[src/rtl/ex_operand_stage_pkg.sv]
// Shared constants and types for the EX operand-issue stage.
//   - ALU operation codes (shared encoding with the ALU)
//   - operand-select constants and FSM state encodings
//   - forwarding-source tuple and the EX segment register layout
package ex_operand_stage_pkg;

    localparam int unsigned XLEN = 32;
    localparam int unsigned REGW = 5;

    // ALU operation codes
    localparam logic [3:0] ALU_ADD  = 4'b0000;
    localparam logic [3:0] ALU_SUB  = 4'b1000;
    localparam logic [3:0] ALU_SLL  = 4'b0001;
    localparam logic [3:0] ALU_SLT  = 4'b0010;
    localparam logic [3:0] ALU_SLTU = 4'b0011;
    localparam logic [3:0] ALU_XOR  = 4'b0100;
    localparam logic [3:0] ALU_SRL  = 4'b0101;
    localparam logic [3:0] ALU_SRA  = 4'b1101;
    localparam logic [3:0] ALU_OR   = 4'b0110;
    localparam logic [3:0] ALU_AND  = 4'b0111;

    // Operand selects
    localparam logic OP1_RS1 = 1'b0;
    localparam logic OP1_PC  = 1'b1;
    localparam logic OP2_RS2 = 1'b0;
    localparam logic OP2_IMM = 1'b1;

    typedef enum logic [0:0] {
        StRun  = 1'b0,
        StWait = 1'b1
    } ex_state_e;

    // Destination tuple of a downstream stage that may supply a forwarded value
    typedef struct packed {
        logic            valid;
        logic            reg_wr;
        logic [REGW-1:0] rd;
        logic [XLEN-1:0] result;
    } fwd_src_t;

    // ID/EX segment register payload
    typedef struct packed {
        logic [XLEN-1:0] pc;
        logic [REGW-1:0] rs1;
        logic [REGW-1:0] rs2;
        logic [REGW-1:0] rd;
        logic            reg_wr;
        logic            is_load;
        logic [XLEN-1:0] rs1_data;
        logic [XLEN-1:0] rs2_data;
        logic [XLEN-1:0] imm;
        logic            op1_sel;
        logic            op2_sel;
        logic [3:0]      alu_func;
    } ex_fields_t;

    // A stage supplies rs only if it really writes a non-x0 register equal to rs
    function automatic logic src_match(input fwd_src_t src, input logic [REGW-1:0] rs);
        return src.valid && src.reg_wr && (src.rd != '0) && (src.rd == rs);
    endfunction

endpackage

[src/rtl/ex_operand_stage_if.sv]
// Bus bundle of the EX operand stage.
//   master: pipeline side (drives ID fields, MEM/WB status, flush/stall; reads ALU operands)
//   slave : the operand stage itself
interface ex_operand_stage_if;
    import ex_operand_stage_pkg::*;

    logic            flush_i;
    logic            stall_i;
    logic            id_valid;
    logic [XLEN-1:0] id_pc;
    logic [REGW-1:0] id_rs1;
    logic [REGW-1:0] id_rs2;
    logic [REGW-1:0] id_rd;
    logic            id_reg_wr;
    logic            id_is_load;
    logic [XLEN-1:0] id_rs1_data;
    logic [XLEN-1:0] id_rs2_data;
    logic [XLEN-1:0] id_imm;
    logic            id_op1_sel;
    logic            id_op2_sel;
    logic [3:0]      id_alu_func;
    logic            mem_valid;
    logic            mem_reg_wr;
    logic            mem_is_load;
    logic [REGW-1:0] mem_rd;
    logic [XLEN-1:0] mem_result;
    logic            wb_valid;
    logic            wb_reg_wr;
    logic [REGW-1:0] wb_rd;
    logic [XLEN-1:0] wb_result;
    logic [XLEN-1:0] op1;
    logic [XLEN-1:0] op2;
    logic [3:0]      alu_func;
    logic            ex_valid;
    logic [XLEN-1:0] ex_pc;
    logic [REGW-1:0] ex_rd;
    logic            ex_reg_wr;
    logic            ex_is_load;
    logic [XLEN-1:0] ex_store_data;
    logic            id_stall_o;

    modport master (
        output flush_i, stall_i, id_valid, id_pc, id_rs1, id_rs2, id_rd, id_reg_wr,
               id_is_load, id_rs1_data, id_rs2_data, id_imm, id_op1_sel, id_op2_sel,
               id_alu_func, mem_valid, mem_reg_wr, mem_is_load, mem_rd, mem_result,
               wb_valid, wb_reg_wr, wb_rd, wb_result,
        input  op1, op2, alu_func, ex_valid, ex_pc, ex_rd, ex_reg_wr, ex_is_load,
               ex_store_data, id_stall_o
    );

    modport slave (
        input  flush_i, stall_i, id_valid, id_pc, id_rs1, id_rs2, id_rd, id_reg_wr,
               id_is_load, id_rs1_data, id_rs2_data, id_imm, id_op1_sel, id_op2_sel,
               id_alu_func, mem_valid, mem_reg_wr, mem_is_load, mem_rd, mem_result,
               wb_valid, wb_reg_wr, wb_rd, wb_result,
        output op1, op2, alu_func, ex_valid, ex_pc, ex_rd, ex_reg_wr, ex_is_load,
               ex_store_data, id_stall_o
    );

endinterface

[src/rtl/ex_operand_stage_fwd_mux.sv]
// Forwarding mux for one source register.
//   rs_i, reg_data_i       : source index and its stored register value
//   mem_src_i, wb_src_i    : MEM / WB destination tuples
//   mem_is_load_i          : MEM holds a load (its result is an address, not data)
//   data_o                 : forwarded value (MEM over WB over register)
//   load_hit_o             : rs is produced by the load currently in MEM
module ex_operand_stage_fwd_mux
    import ex_operand_stage_pkg::*;
(
    input  logic [REGW-1:0] rs_i,
    input  logic [XLEN-1:0] reg_data_i,
    input  fwd_src_t        mem_src_i,
    input  logic            mem_is_load_i,
    input  fwd_src_t        wb_src_i,
    output logic [XLEN-1:0] data_o,
    output logic            load_hit_o
);

    logic mem_hit;
    logic wb_hit;

    always_comb begin
        mem_hit    = src_match(mem_src_i, rs_i);
        wb_hit     = src_match(wb_src_i, rs_i);
        load_hit_o = mem_hit && mem_is_load_i;
        if (mem_hit) begin
            data_o = mem_src_i.result;
        end else if (wb_hit) begin
            data_o = wb_src_i.result;
        end else begin
            data_o = reg_data_i;
        end
    end

endmodule

[src/rtl/ex_operand_stage.sv]
// ID/EX segment register and operand issue for the ALU.
//   clk, rst_n : clock (rising edge), asynchronous active-low reset
//   bus        : ID fields, MEM/WB forwarding status, flush/stall in;
//                ALU operands, EX control and ID stall out
// A load in MEM feeding the EX instruction costs one bubble: the EX slot is
// presented invalid for a cycle while the load moves to WB, then reissues with
// the WB value.
module ex_operand_stage
    import ex_operand_stage_pkg::*;
(
    input  logic          clk,
    input  logic          rst_n,
    ex_operand_stage_if.slave bus
);

    ex_fields_t      ex_q, ex_d;
    logic            valid_q, valid_d;
    ex_state_e       state_q, state_d;

    fwd_src_t        mem_src;
    fwd_src_t        wb_src;
    logic [XLEN-1:0] fwd_rs1;
    logic [XLEN-1:0] fwd_rs2;
    logic            load_hit_rs1;
    logic            load_hit_rs2;
    logic            load_use;

    assign mem_src = '{valid: bus.mem_valid, reg_wr: bus.mem_reg_wr,
                       rd: bus.mem_rd, result: bus.mem_result};
    assign wb_src  = '{valid: bus.wb_valid, reg_wr: bus.wb_reg_wr,
                       rd: bus.wb_rd, result: bus.wb_result};

    ex_operand_stage_fwd_mux u_fwd_rs1 (
        .rs_i          (ex_q.rs1),
        .reg_data_i    (ex_q.rs1_data),
        .mem_src_i     (mem_src),
        .mem_is_load_i (bus.mem_is_load),
        .wb_src_i      (wb_src),
        .data_o        (fwd_rs1),
        .load_hit_o    (load_hit_rs1)
    );

    ex_operand_stage_fwd_mux u_fwd_rs2 (
        .rs_i          (ex_q.rs2),
        .reg_data_i    (ex_q.rs2_data),
        .mem_src_i     (mem_src),
        .mem_is_load_i (bus.mem_is_load),
        .wb_src_i      (wb_src),
        .data_o        (fwd_rs2),
        .load_hit_o    (load_hit_rs2)
    );

    // Both sources are checked even if the select ignores one (conservative).
    // In WAIT the load has moved to WB, so no new interlock is raised.
    assign load_use = (state_q == StRun) && valid_q && (load_hit_rs1 || load_hit_rs2);

    always_comb begin
        ex_d    = ex_q;
        valid_d = valid_q;
        state_d = state_q;
        if (bus.flush_i) begin
            valid_d = 1'b0;
            state_d = StRun;
        end else if (bus.stall_i || load_use) begin
            // Holding: refresh stored operands so a value retiring from WB is kept
            ex_d.rs1_data = fwd_rs1;
            ex_d.rs2_data = fwd_rs2;
            if (!bus.stall_i) begin
                state_d = StWait;
            end
        end else begin
            ex_d = '{pc: bus.id_pc, rs1: bus.id_rs1, rs2: bus.id_rs2, rd: bus.id_rd,
                     reg_wr: bus.id_reg_wr, is_load: bus.id_is_load,
                     rs1_data: bus.id_rs1_data, rs2_data: bus.id_rs2_data,
                     imm: bus.id_imm, op1_sel: bus.id_op1_sel, op2_sel: bus.id_op2_sel,
                     alu_func: bus.id_alu_func};
            valid_d = bus.id_valid;
            state_d = StRun;
        end
    end

    always_ff @(posedge clk or negedge rst_n) begin
        if (!rst_n) begin
            ex_q    <= '0;
            valid_q <= 1'b0;
            state_q <= StRun;
        end else begin
            ex_q    <= ex_d;
            valid_q <= valid_d;
            state_q <= state_d;
        end
    end

    always_comb begin
        bus.op1           = (ex_q.op1_sel == OP1_PC) ? ex_q.pc : fwd_rs1;
        bus.op2           = (ex_q.op2_sel == OP2_IMM) ? ex_q.imm : fwd_rs2;
        bus.ex_store_data = fwd_rs2;
        bus.alu_func      = ex_q.alu_func;
        bus.ex_valid      = valid_q && !load_use;
        bus.ex_pc         = ex_q.pc;
        bus.ex_rd         = ex_q.rd;
        bus.ex_reg_wr     = ex_q.reg_wr;
        bus.ex_is_load    = ex_q.is_load;
        bus.id_stall_o    = !bus.flush_i && (bus.stall_i || load_use);
    end

endmodule

[src/flat_wrapper.sv]
// flat-port wrapper written by rule: the top's interface ports become plain ports
module ex_operand_stage_flat import ex_operand_stage_pkg::*;
  (clk, rst_n, bus_flush_i, bus_stall_i, bus_id_valid, bus_id_pc, bus_id_rs1, bus_id_rs2, bus_id_rd, bus_id_reg_wr, bus_id_is_load, bus_id_rs1_data, bus_id_rs2_data, bus_id_imm, bus_id_op1_sel, bus_id_op2_sel, bus_id_alu_func, bus_mem_valid, bus_mem_reg_wr, bus_mem_is_load, bus_mem_rd, bus_mem_result, bus_wb_valid, bus_wb_reg_wr, bus_wb_rd, bus_wb_result, bus_op1, bus_op2, bus_alu_func, bus_ex_valid, bus_ex_pc, bus_ex_rd, bus_ex_reg_wr, bus_ex_is_load, bus_ex_store_data, bus_id_stall_o);
  ex_operand_stage_if bus_i ();
  input  logic clk;
  input  logic rst_n;
  input wire logic [$bits(bus_i.flush_i)-1:0] bus_flush_i;
  input wire logic [$bits(bus_i.stall_i)-1:0] bus_stall_i;
  input wire logic [$bits(bus_i.id_valid)-1:0] bus_id_valid;
  input wire logic [$bits(bus_i.id_pc)-1:0] bus_id_pc;
  input wire logic [$bits(bus_i.id_rs1)-1:0] bus_id_rs1;
  input wire logic [$bits(bus_i.id_rs2)-1:0] bus_id_rs2;
  input wire logic [$bits(bus_i.id_rd)-1:0] bus_id_rd;
  input wire logic [$bits(bus_i.id_reg_wr)-1:0] bus_id_reg_wr;
  input wire logic [$bits(bus_i.id_is_load)-1:0] bus_id_is_load;
  input wire logic [$bits(bus_i.id_rs1_data)-1:0] bus_id_rs1_data;
  input wire logic [$bits(bus_i.id_rs2_data)-1:0] bus_id_rs2_data;
  input wire logic [$bits(bus_i.id_imm)-1:0] bus_id_imm;
  input wire logic [$bits(bus_i.id_op1_sel)-1:0] bus_id_op1_sel;
  input wire logic [$bits(bus_i.id_op2_sel)-1:0] bus_id_op2_sel;
  input wire logic [$bits(bus_i.id_alu_func)-1:0] bus_id_alu_func;
  input wire logic [$bits(bus_i.mem_valid)-1:0] bus_mem_valid;
  input wire logic [$bits(bus_i.mem_reg_wr)-1:0] bus_mem_reg_wr;
  input wire logic [$bits(bus_i.mem_is_load)-1:0] bus_mem_is_load;
  input wire logic [$bits(bus_i.mem_rd)-1:0] bus_mem_rd;
  input wire logic [$bits(bus_i.mem_result)-1:0] bus_mem_result;
  input wire logic [$bits(bus_i.wb_valid)-1:0] bus_wb_valid;
  input wire logic [$bits(bus_i.wb_reg_wr)-1:0] bus_wb_reg_wr;
  input wire logic [$bits(bus_i.wb_rd)-1:0] bus_wb_rd;
  input wire logic [$bits(bus_i.wb_result)-1:0] bus_wb_result;
  output wire logic [$bits(bus_i.op1)-1:0] bus_op1;
  output wire logic [$bits(bus_i.op2)-1:0] bus_op2;
  output wire logic [$bits(bus_i.alu_func)-1:0] bus_alu_func;
  output wire logic [$bits(bus_i.ex_valid)-1:0] bus_ex_valid;
  output wire logic [$bits(bus_i.ex_pc)-1:0] bus_ex_pc;
  output wire logic [$bits(bus_i.ex_rd)-1:0] bus_ex_rd;
  output wire logic [$bits(bus_i.ex_reg_wr)-1:0] bus_ex_reg_wr;
  output wire logic [$bits(bus_i.ex_is_load)-1:0] bus_ex_is_load;
  output wire logic [$bits(bus_i.ex_store_data)-1:0] bus_ex_store_data;
  output wire logic [$bits(bus_i.id_stall_o)-1:0] bus_id_stall_o;
  assign bus_i.flush_i = bus_flush_i;
  assign bus_i.stall_i = bus_stall_i;
  assign bus_i.id_valid = bus_id_valid;
  assign bus_i.id_pc = bus_id_pc;
  assign bus_i.id_rs1 = bus_id_rs1;
  assign bus_i.id_rs2 = bus_id_rs2;
  assign bus_i.id_rd = bus_id_rd;
  assign bus_i.id_reg_wr = bus_id_reg_wr;
  assign bus_i.id_is_load = bus_id_is_load;
  assign bus_i.id_rs1_data = bus_id_rs1_data;
  assign bus_i.id_rs2_data = bus_id_rs2_data;
  assign bus_i.id_imm = bus_id_imm;
  assign bus_i.id_op1_sel = bus_id_op1_sel;
  assign bus_i.id_op2_sel = bus_id_op2_sel;
  assign bus_i.id_alu_func = bus_id_alu_func;
  assign bus_i.mem_valid = bus_mem_valid;
  assign bus_i.mem_reg_wr = bus_mem_reg_wr;
  assign bus_i.mem_is_load = bus_mem_is_load;
  assign bus_i.mem_rd = bus_mem_rd;
  assign bus_i.mem_result = bus_mem_result;
  assign bus_i.wb_valid = bus_wb_valid;
  assign bus_i.wb_reg_wr = bus_wb_reg_wr;
  assign bus_i.wb_rd = bus_wb_rd;
  assign bus_i.wb_result = bus_wb_result;
  assign bus_op1 = bus_i.op1;
  assign bus_op2 = bus_i.op2;
  assign bus_alu_func = bus_i.alu_func;
  assign bus_ex_valid = bus_i.ex_valid;
  assign bus_ex_pc = bus_i.ex_pc;
  assign bus_ex_rd = bus_i.ex_rd;
  assign bus_ex_reg_wr = bus_i.ex_reg_wr;
  assign bus_ex_is_load = bus_i.ex_is_load;
  assign bus_ex_store_data = bus_i.ex_store_data;
  assign bus_id_stall_o = bus_i.id_stall_o;
  ex_operand_stage u_core (.clk(clk), .rst_n(rst_n), .bus(bus_i));
endmodule
[config.mk]
export PLATFORM = ihp-sg13g2
export DESIGN_NAME = ex_operand_stage_flat
export DESIGN_NICKNAME = d
export VERILOG_FILES = /design/src/rtl/ex_operand_stage_pkg.sv /design/src/rtl/ex_operand_stage_if.sv /design/src/rtl/ex_operand_stage_fwd_mux.sv /design/src/rtl/ex_operand_stage.sv /design/src/flat_wrapper.sv
export SDC_FILE = /design/constraint.sdc
export NUM_CORES = 1
export LEC_CHECK = 0
export ABC_AREA = 1
export BUFFER_PORTS_ARGS = -buffer_cell sg13g2_buf_1
export CORE_ASPECT_RATIO = 1.4
export CORE_MARGIN = 18
export CORE_UTILIZATION = 37
export CTS_CLUSTER_SIZE = 8
export DETAILED_ROUTE_END_ITERATION = 12
export PLACE_DENSITY = 0.59
export REMOVE_ABC_BUFFERS = 1
export SLEW_MARGIN = 20
export SYNTH_ARGS = -nofsm -noshare
export SYNTH_HDL_FRONTEND = slang
export SYNTH_HIERARCHICAL = 1
export SYNTH_SLANG_ARGS = --single-unit
[constraint.sdc]
create_clock -name clk -period 4.1 [get_ports clk]
set_input_delay 0.205 -clock clk [delete_from_list [all_inputs] [get_ports clk]]
set_output_delay 0.205 -clock clk [all_outputs]
set_load 0.01 [all_outputs]
==> flow_metrics.py, run 1 <==
metrics = {
    "run_status": {
        "status": "finished, violations left",
        "violations": "fanout limit",
    },
    "sta": {
        "slew_headroom_pct": 80.1,
        "rsz0062_at_grt": "no",
        "setup_viol": 0,
        "worst_slew_pin_slew_ns": 0.500,
        "drv_fanout": 1,
        "period_needed_ns": 2.49,
        "finalCritPeriodShare_pct": 60.6,
        "skew_ns": 0.00936,
        "slew_violations": 0,
        "whs_ns": 0.0144,
        "hold_viol": 0,
        "timing.fmax_mhz": 402,
    },
    "cts": {
        "cts-resized-gates": 0,
        "cts-root-buf": "buf_8",
        "cts_tree": "done",
        "htree_levels": 5,
        "cts_sinks": 153,
        "postCtsSetupBuffers": 0,
        "cts.clk_slew.worst_paths_ns": 0.03,
        "cts_max_path_buffers": 3,
        "clk_latency_ns": 0.38,
        "cts_buffers": 49,
    },
    "final_layout": {
        "fin_util_pct": 48.9,
        "final_nets": 2214,
        "drive_gt1_share_pct": 2.87,
        "fillCellCount": 3069,
        "fin_area_mm2": 0.0238,
        "syn2layout_area_growth_pct": 31.0,
        "mostFrequentLayoutCells": "556 x buf_1, 298 x nand2_1, 196 x nand3_1",
        "final_common_cell": "buf_1",
        "num_antenna_cells": 0,
    },
    "die": {
        "pin_count": 376,
        "die_area_mm2": 0.0666,
        "num_tap_cells": 0,
        "die_x_um": 223,
        "coreArea_mm2": 0.0487,
        "die_h_um": 298,
        "start_util_pct": 37.3,
        "rows": 69,
    },
    "synthesis": {
        "ys_types": 21,
        "netlist_area_mm2": 0.0182,
        "ys_ff_latch": 153,
        "netlist_instances": 1434,
        "yosysSeqAreaShare_pct": 41.2,
        "syn_area_per_cell_um2": 12.7,
        "yosysWarnings": 6,
    },
    "critical_path": {
        "cp.required_ns": 3.89,
        "worstSetupEndpointType": "output port",
        "setup.worst_path.class": "reg -> out",
        "start_kind": "flip-flop",
        "critPathArrivalTime_ns": 2.28,
        "path_max_fanout": 8,
    },
    "worst_hold_path": {
        "hold_class": "in -> reg",
    },
    "drt": {
        "postRouteAntennaNets": 0,
        "route.vias.total": 11800,
        "first_pass_iters": 5,
        "wl_per_cell_um": 30.3,
        "via_per_inst": 5.97,
        "route.detailed.drc": 0,
        "totalWireLength_mm": 60.2,
        "first_iter_violations": 780,
    },
    "power": {
        "peakVddDrop_mv": 10.8,
        "p_leak_nw": 1670,
        "power_density_mw_per_mm2": 206,
    },
    "global_route": {
        "first_global_vias": 11700,
        "track_usage_pct": 11.8,
        "grt_pass1_wl_mm": 88.7,
        "antenna_found_initial": 0,
        "grt_max_degree": 17,
        "grt-ovfl-total": 0,
    },
    "place": {
        "place_area_mm2": 0.0207,
        "dp_hpwl_mm": 48.4,
        "place.port_buffers": 375,
        "place_congestion": 0.571,
    },
    "flow_run": {
        "max-cap-violations": 0,
    },
}
## per-stage QoR
step | setup TNS (ns) | setup WS, ns | std cells | total power, mW
final | 0 | 1.61 | 1984 | 4.91
after global routing | 0 | 1.32 | 1984 | 5.12
after CTS | 0 | 1.58 | 1981 | 4.93
after detailed placement | 0 | 1.69 | 1835 | 3.16
after global placement | 0 | 1.80 | 1835 | 3.15
after floorplan | -41.93 | -0.477 | 1279 | 2.75
## routing by layer
| metal | up-vias | track usage (%) | part of all wire (%) | wire [µm] |
|---|---|---|---|---|
| Metal5 | - | 0 | 0.051 | 31 |
| Metal1 | 5872 | - | - | - |
| Metal3 | 430 | 18.1 | 43 | 26200 |
| Metal2 | 5535 | 30.1 | 51 | 30700 |
| Metal4 | 4 | 0.250 | 5.5 | 3310 |
## critical path: stages (launching register included)
cell and delay, ns:
dfrbpq_1 0.23, inv_1 0.07, a21oi_1 0.07, nand2_1 0.07, nor2_1 0.09, nand2_2 0.08, buf_1 0.17, inv_1 0.10
buf_1 0.21, buf_1 0.18, buf_1 0.20, nand2_1 0.08, nand2_1 0.12, nor2_1 0.06, a21oi_1 0.07, buf_1 0.10
## cell families after synthesis
| group | synth area share (%) |
|---|---|
| xor+xnor | 0.958 |
| buf+inv | 13.3 |
| simple gates | 36.5 |
| flops | 41.2 |
| compound gates | 8.01 |
## registers in the layout, summed over array words and instances, names as in the netlist
| name | cells |
|---|---|
| u_core/bus.ex_rd | 5 |
| u_core/bus.ex_reg_wr | 1 |
| u_core/state_q | 1 |
| u_core/bus.ex_pc | 32 |
| u_core/ex_q | 108 |
| u_core/bus.ex_is_load | 1 |
| u_core/valid_q | 1 |
| u_core/bus.alu_func | 4 |
## cell type report
class | count | area, µm² | share of cell area [%]
clock buffers | 49 | 1500 | 6.32
repair buffers | 649 | 5550 | 23.3
flip-flops and latches | 153 | 7500 | 31.5
clock inverters | 7 | 38.1 | 0.160
multi-input cells | 952 | 8270 | 34.7
inverters | 174 | 949 | 3.99
## power breakdown
| group | switching, mW | total [mW] | internal [mW] |
|---|---|---|---|
| sequential | 0.0636 | 2.31 | 2.25 |
| clock | 0.548 | 1.71 | 1.16 |
| combinational | 0.542 | 0.890 | 0.348 |
| total | 1.15 | 4.91 | 3.76 |
## path summary, 6_finish.rpt
check | depth (start not counted) | slack (ns) | from | endpoint
setup / recovery | 15 | 1.61 | u_core/ex_q[112]$_DFFE_PN0P_ | bus_op2[6]
hold / removal | 3 | 0.01 | bus_id_rs1[2] | u_core/ex_q[116]$_DFFE_PN0P_
setup reg to reg | 16 | 1.90 | u_core/ex_q[118]$_DFFE_PN0P_ | u_core/bus.ex_pc[23]$_DFFE_PN0P_
hold reg to reg | 2 | 0.29 | u_core/bus.ex_rd[4]$_DFFE_PN0P_ | u_core/bus.ex_rd[4]$_DFFE_PN0P_
max in group asynchronous | 5 | 2.92 | rst_n | u_core/ex_q[14]$_DFFE_PN0P_
min in group asynchronous | 2 | 0.38 | rst_n | u_core/ex_q[94]$_DFFE_PN0N_
## cells in the mapped netlist (all sizes together)
library cell  count  area, µm²
a21oi            70        635
a22oi             2       21.7
and3              2       25.4
buf             155       1470
dfrbpq          153       7500
inv             174        949
nand2           302       2210
nand2b           64        581
nand3           196       1780
nand4           128       1390
nor2             86        635
nor2b             2       18.1
o21ai            88        798
xnor2            12        174
## what timing repair did
item / CTS / global route
hold buffers: 90 / 3
endpoints found under the hold margin: 90 / 3
endpoints found under the setup margin: 0 / 0
(Power assumes the default switching activity.)
==> run 2: changes to the inputs <==
clock period = 2.4 ns   (was 4.1 ns; I/O delays follow)
==> run 2 against run 1 <==
  * The flow still finishes with violations (fanout limit)
  * Combinational power increased by 81%
  * Non-clock buffer count increased by 81
  * Clock power increased by 71%
  * Critical path type unchanged
  * Total power increased by 72%
  * Count of clock-buffer cells in the layout unchanged
  * Largest cell class unchanged
  * Critical endpoint is now bus_op2[16]
  * Die area unchanged
==> flow_metrics.py, run 2 (synthesis results as in run 1) <==
metrics = {
    "run_status": {
        "status": "finished, violations left",
        "violations": "fanout limit",
    },
    "sta": {
        "finalCritPeriodShare_pct": 90.5,
        "hold_viol": 0,
        "finalSetupTns_ns": 0,
        "whs_ns": 0.0217,
        "setup_viol": 0,
        "period_needed_ns": 2.17,
        "slew_headroom_pct": 84.8,
        "timing.fmax_mhz": 461,
        "rsz0062_at_grt": "no",
        "skew_ns": 0.0105,
        "worst_slew_pin_slew_ns": 0.382,
        "drv_fanout": 1,
        "slew_violations": 0,
    },
    "worst_hold_path": {
        "hold_class": "in -> reg",
    },
    "critical_path": {
        "path_max_fanout": 8,
        "critical-path-top-delay-family": "simple AND/OR/NAND/NOR gates",
        "r2r-end": "u_core/ex_q[42]$_DFFE_PN0N_",
        "reg2reg_depth": 16,
        "cp.required_ns": 2.28,
        "startpoint": "u_core/ex_q[109]$_DFFE_PN0P_",
        "reg2reg_slack_ns": 0.31,
        "setup.worst_path.class": "reg -> out",
        "worstSetupEndpointType": "output port",
        "critPathArrivalTime_ns": 2.05,
        "slowest_delay_ns": 0.28,
        "critPathCapture": "bus_op2[16]",
        "slowest_stage": "buf_1",
        "cp_cell_sequence": "inv_1, nor2_1, nor2_1, nand2_1, nor2_2, buf_1, buf_1, nand4_1, nand3_1, nand2_1, nor2_1, a21oi_1, buf_1",
        "start_kind": "flip-flop",
        "timing.rr.start": "u_core/ex_q[117]$_DFFE_PN0P_",
        "cp_num_cells": 13,
        "worst-path-buf-inv": 4,
    },
    "drt": {
        "route.vias.total": 12200,
        "first_pass_iters": 4,
        "via_per_inst": 5.91,
        "first_iter_violations": 895,
        "totalWireLength_mm": 60.7,
        "postRouteAntennaNets": 0,
        "wl_per_cell_um": 29.4,
        "route.detailed.drc": 0,
    },
    "die": {
        "pin_count": 376,
        "die_area_mm2": 0.0666,
        "die_h_um": 298,
        "num_tap_cells": 0,
        "coreArea_mm2": 0.0487,
        "rows": 69,
        "start_util_pct": 37.3,
        "die_x_um": 223,
    },
    "power": {
        "p_seq_share_pct": 46.6,
        "peakVddDrop_mv": 7.16,
        "clock_power_share_pct": 34.4,
        "totalPowerFinal_mw": 8.48,
        "p_leak_nw": 1630,
        "power_density_mw_per_mm2": 339,
        "internal_power_mw": 6.48,
        "switching_share_pct": 23.5,
        "comb_power_share_pct": 18.9,
        "switchingPower_mw": 1.99,
    },
    "final_layout": {
        "regMostFlops": "u_core/ex_q",
        "final_common_cell": "buf_1",
        "multi_input_area_mm2": 0.00827,
        "seq_area_mm2": 0.00750,
        "fillCellCount": 2909,
        "mostFrequentLayoutCells": "564 x buf_1, 298 x nand2_1, 196 x nand3_1",
        "largest_reg_flops": 108,
        "fin_area_mm2": 0.0250,
        "drive_gt1_share_pct": 3.49,
        "num_antenna_cells": 0,
        "syn2layout_area_growth_pct": 37.5,
        "final_nets": 2295,
        "fin_util_pct": 51.3,
    },
    "cts": {
        "htree_levels": 5,
        "cts_buffers": 49,
        "cts_max_path_buffers": 3,
        "clk_latency_ns": 0.38,
        "cts_sinks": 153,
        "cts-root-buf": "buf_8",
        "cts.clk_slew.worst_paths_ns": 0.03,
        "cts_tree": "done",
    },
    "place": {
        "dp_hpwl_mm": 47.7,
        "place_area_mm2": 0.0209,
        "place.port_buffers": 375,
        "place_congestion": 0.568,
    },
    "global_route": {
        "grt-ovfl-total": 0,
        "grt_max_degree": 17,
        "antenna_found_initial": 0,
        "first_global_vias": 11800,
        "track_usage_pct": 11.9,
        "grt_pass1_wl_mm": 89.3,
    },
    "flow_run": {
        "max-cap-violations": 0,
    },
}
## run 2: cell count changes in the layout (fill, tap and decap cells not counted), sizes merged
cell / change
buf: +22
dlygate4sd3: +59
## run 2: what timing repair did
item                       CTS  global route
gates resized for setup      0             1
hold buffers               151             1
setup buffers                0             2
setup endpoints to repair    0            22
hold endpoints to repair   151             1
## run 2: how the worst min path moves through the flow
stage / start / endpoint / cells past startpoint
after floorplan: bus_stall_i / u_core/state_q$_DFFE_PN0P_ / 1
after global placement: bus_id_pc[28] / u_core/bus.ex_pc[28]$_DFFE_PN0P_ / 3
after detailed placement: bus_id_rs2[0] / u_core/ex_q[109]$_DFFE_PN0P_ / 3
after CTS: bus_id_rs2_data[24] / u_core/ex_q[62]$_DFFE_PN0N_ / 3
after global routing: bus_id_rs1_data[14] / u_core/ex_q[84]$_DFFE_PN0N_ / 3
final: bus_id_rs1_data[14] / u_core/ex_q[84]$_DFFE_PN0N_ / 3
## run 2: final cells by class
class / count / share of cell area [%]
repair buffers: 730 / 27.0
inverters: 174 / 3.80
flip-flops and latches: 153 / 30.0
clock inverters: 7 / 0.152
clock buffers: 49 / 6.02
multi-input cells: 952 / 33.1
## run 2: power groups by stage
| stage | logic, mW | registers, mW | clock network [mW] |
|---|---|---|---|
| final | 1.61 | 3.95 | 2.92 |
| after CTS | 1.60 | 3.95 | 2.95 |
| after global routing | 1.77 | 3.98 | 3.07 |
| after detailed placement | 1.44 | 3.97 | 0 |
| after global placement | 1.43 | 3.97 | 0 |
| after floorplan | 0.708 | 3.99 | 0 |
## run 2: per-stage QoR
stage	worst slack [ns]	instances
floorplan	-2.10	1279
global placement	0.341	1854
detailed placement	0.246	1855
CTS	0.0755	2062
global route	0.0247	2065
finish	0.229	2065
## run 2: worst min-delay path, delay by kind of cell
| kind | cells | cell delay, ns |
|---|---|---|
| buffers and inverters | 1 | 0.08 |
| and+or+nand+nor | 2 | 0.15 |
## run 2: routing by layer
| layer | routed length [µm] | global-route usage, % | share of wire, % | vias up |
|---|---|---|---|---|
| Metal1 | - | - | - | 6043 |
| Metal2 | 31800 | 31.1 | 52 | 5664 |
| Metal3 | 25900 | 17.8 | 43 | 484 |
| Metal4 | 3000 | 0.158 | 4.9 | 8 |
| Metal5 | 46 | 0 | 0.076 | - |
==> run 3: changes to the inputs <==
CELL_PAD_IN_SITES_DETAIL_PLACEMENT = 1   (was default)
CELL_PAD_IN_SITES_GLOBAL_PLACEMENT = 2   (was default)
CORE_UTILIZATION = 31   (was 37)
PLACE_DENSITY = 0.81   (was 0.59)
==> run 3 against run 2 <==
  * Final area shrank 0.54%
  * Sequential power is essentially flat
  * Critical path depth grew 2
  * Global-route usage shrank 0.82 points
  * Sequential share of layout area grew 0.16 points
  * Hold slack gained 0.014 ns
  * Via count shrank 2.2%
  * The flow still finishes with violations (fanout limit)
  * Clock skew shrank 0.0046 ns
  * Final cell count shrank 2.5%
  * Largest power group is now the clock network
  * Highest routed layer unchanged
==> flow_metrics.py, run 3 (synthesis results as in run 1) <==
metrics = {
    "run_status": {
        "status": "finished, violations left",
        "violations": "fanout limit",
    },
    "critical_path": {
        "timing.rr.start": "u_core/ex_q[117]$_DFFE_PN0P_",
        "start_kind": "flip-flop",
        "setup.worst_path.class": "reg -> out",
        "path_max_fanout": 8,
        "slowest_stage": "dfrbpq_1",
        "critical-path-top-delay-family": "simple AND/OR/NAND/NOR gates",
        "startpoint": "u_core/ex_q[117]$_DFFE_PN0P_",
        "worstSetupEndpointType": "output port",
        "slowest_delay_ns": 0.22,
        "cp.required_ns": 2.28,
        "worst-path-buf-inv": 6,
        "critPathArrivalTime_ns": 2.08,
        "cp_cell_sequence": "inv_1, a21oi_1, nand2_1, nor2_1, nand2_2, nor2b_1, inv_1, nand2_2, nand2_1, nand2_2, buf_1, buf_1, nand2_1, inv_1, buf_1",
    },
    "cts": {
        "htree_levels": 5,
        "cts_tree": "done",
        "cts-root-buf": "buf_16",
        "clk_latency_ns": 0.30,
        "cts_buffers": 49,
        "cts.clk_slew.worst_paths_ns": 0.02,
        "cts_sinks": 153,
        "cts_max_path_buffers": 3,
    },
    "worst_hold_path": {
        "hp-start": "bus_id_rs1_data[12]",
        "hold_class": "in -> reg",
    },
    "sta": {
        "rsz0062_at_grt": "no",
        "timing.fmax_mhz": 455,
        "hold_viol": 0,
        "whs_ns": 0.0360,
        "setup_viol": 0,
        "drv_fanout": 1,
        "finalCritPeriodShare_pct": 91.7,
        "worst_slack_ns": 0.200,
        "slew_headroom_pct": 84.8,
        "slew_violations": 0,
        "period_needed_ns": 2.20,
        "worst_slew_pin_slew_ns": 0.382,
        "skew_ns": 0.00590,
    },
    "final_layout": {
        "largest_reg_flops": 108,
        "mostFrequentLayoutCells": "562 x buf_1, 298 x nand2_1, 196 x nand3_1",
        "drive_gt1_share_pct": 3.87,
        "regMostFlops": "u_core/ex_q",
        "fillCellCount": 4337,
        "final_nets": 2244,
        "seq_area_mm2": 0.00750,
        "final_common_cell": "buf_1",
        "num_antenna_cells": 0,
        "syn2layout_area_growth_pct": 36.8,
        "multi_input_area_mm2": 0.00827,
    },
    "power": {
        "comb_power_share_pct": 16.4,
        "power_density_mw_per_mm2": 386,
        "peakVddDrop_mv": 18.3,
        "p_leak_nw": 2010,
        "switchingPower_mw": 2.17,
        "totalPowerFinal_mw": 9.59,
        "p_seq_share_pct": 41.3,
        "switching_share_pct": 22.6,
        "internal_power_mw": 7.42,
        "clock_power_share_pct": 42.3,
    },
    "drt": {
        "route.vias.total": 11900,
        "totalWireLength_mm": 65.1,
        "first_iter_violations": 686,
        "route.detailed.drc": 0,
        "postRouteAntennaNets": 0,
        "via_per_inst": 5.92,
        "wl_per_cell_um": 32.3,
        "first_pass_iters": 5,
    },
    "global_route": {
        "first_global_vias": 12400,
        "track_usage_pct": 11.0,
        "grt_pass1_wl_mm": 96.0,
        "grt_max_degree": 17,
        "antenna_found_initial": 0,
        "grt-ovfl-total": 0,
    },
    "die": {
        "coreArea_mm2": 0.0578,
        "die_h_um": 323,
        "pin_count": 376,
        "num_tap_cells": 0,
        "die_x_um": 241,
        "rows": 75,
        "die_area_mm2": 0.0776,
        "start_util_pct": 31.4,
    },
    "place": {
        "place_congestion": 0.541,
        "place.port_buffers": 375,
        "dp_hpwl_mm": 53.1,
        "place_ws_ns": 0.435,
    },
    "flow_run": {
        "max-cap-violations": 0,
    },
}
## run 3: changes by cell type in the layout (fill, tap and decap cells not counted), sizes merged
| cell | before | now |
|---|---|---|
| dlygate4sd3 | 152 | 96 |
| buf | 627 | 632 |
## run 3: path summary, 6_finish.rpt
check                      slack, ns                                  to  depth (start not counted)
setup / recovery                0.20                      bus_id_stall_o                         15
hold / removal                  0.04         u_core/ex_q[82]$_DFFE_PN0N_                          3
setup reg to reg                0.42         u_core/ex_q[83]$_DFFE_PN0N_                         15
hold reg to reg                 0.30  u_core/bus.alu_func[3]$_DFFE_PN0P_                          2
max in group asynchronous       1.50         u_core/ex_q[43]$_DFFE_PN0N_                          4
min in group asynchronous       0.24          u_core/state_q$_DFFE_PN0P_                          1
## run 3: power by group through the flow
stage	clock (mW)	combinational, mW	sequential, mW
2_1_floorplan	0	0.708	3.99
3_3_place_gp	0	1.45	3.97
3_5_place_dp	0	1.47	3.98
4_1_cts	4.09	1.58	3.96
5_1_grt	4.23	1.76	3.98
6_report	4.06	1.58	3.96
## run 3: tightest hold or removal path: cells and delay by family
family	cells	cell delay, ns
AND/OR/NAND/NOR	2	0.11
buffers and inverters	1	0.05
## run 3: metrics by stage
step	TNS, ns	cells	utilization, %	area (µm²)
global route	0	2014	43.0	24900
detailed placement	0	1862	36.4	21000
floorplan	-209.02	1279	-	16700
global placement	0	1862	36.4	21000
CTS	0	2013	43.0	24800
finish	0	2014	43.0	24900
## run 3: final cells by class
type / count / area share, %
Multi-Input combinational cell: 952 / 33.3
Sequential cell: 153 / 30.2
Clock buffer: 49 / 8.94
Clock inverter: 7 / 0.153
Inverter: 174 / 3.82
Timing Repair Buffer: 679 / 23.7
## run 3: metal layers
layer   GRT usage [%]  vias to the layer above  wire length [µm]  share of wire, %
Metal5              0                        -                30             0.046
Metal4          0.339                        4              2350               3.6
Metal3           15.6                      294             26000                40
Metal2           29.9                     5689             36700                56
Metal1              -                     5944                 -                 -
## run 3: repair_timing
item | in CTS | in global routing
endpoints found under the hold margin | 95 | 1
gates resized for setup | 0 | 1
hold buffers | 95 | 1
setup endpoints to repair | 0 | 1
setup buffers | 0 | 0
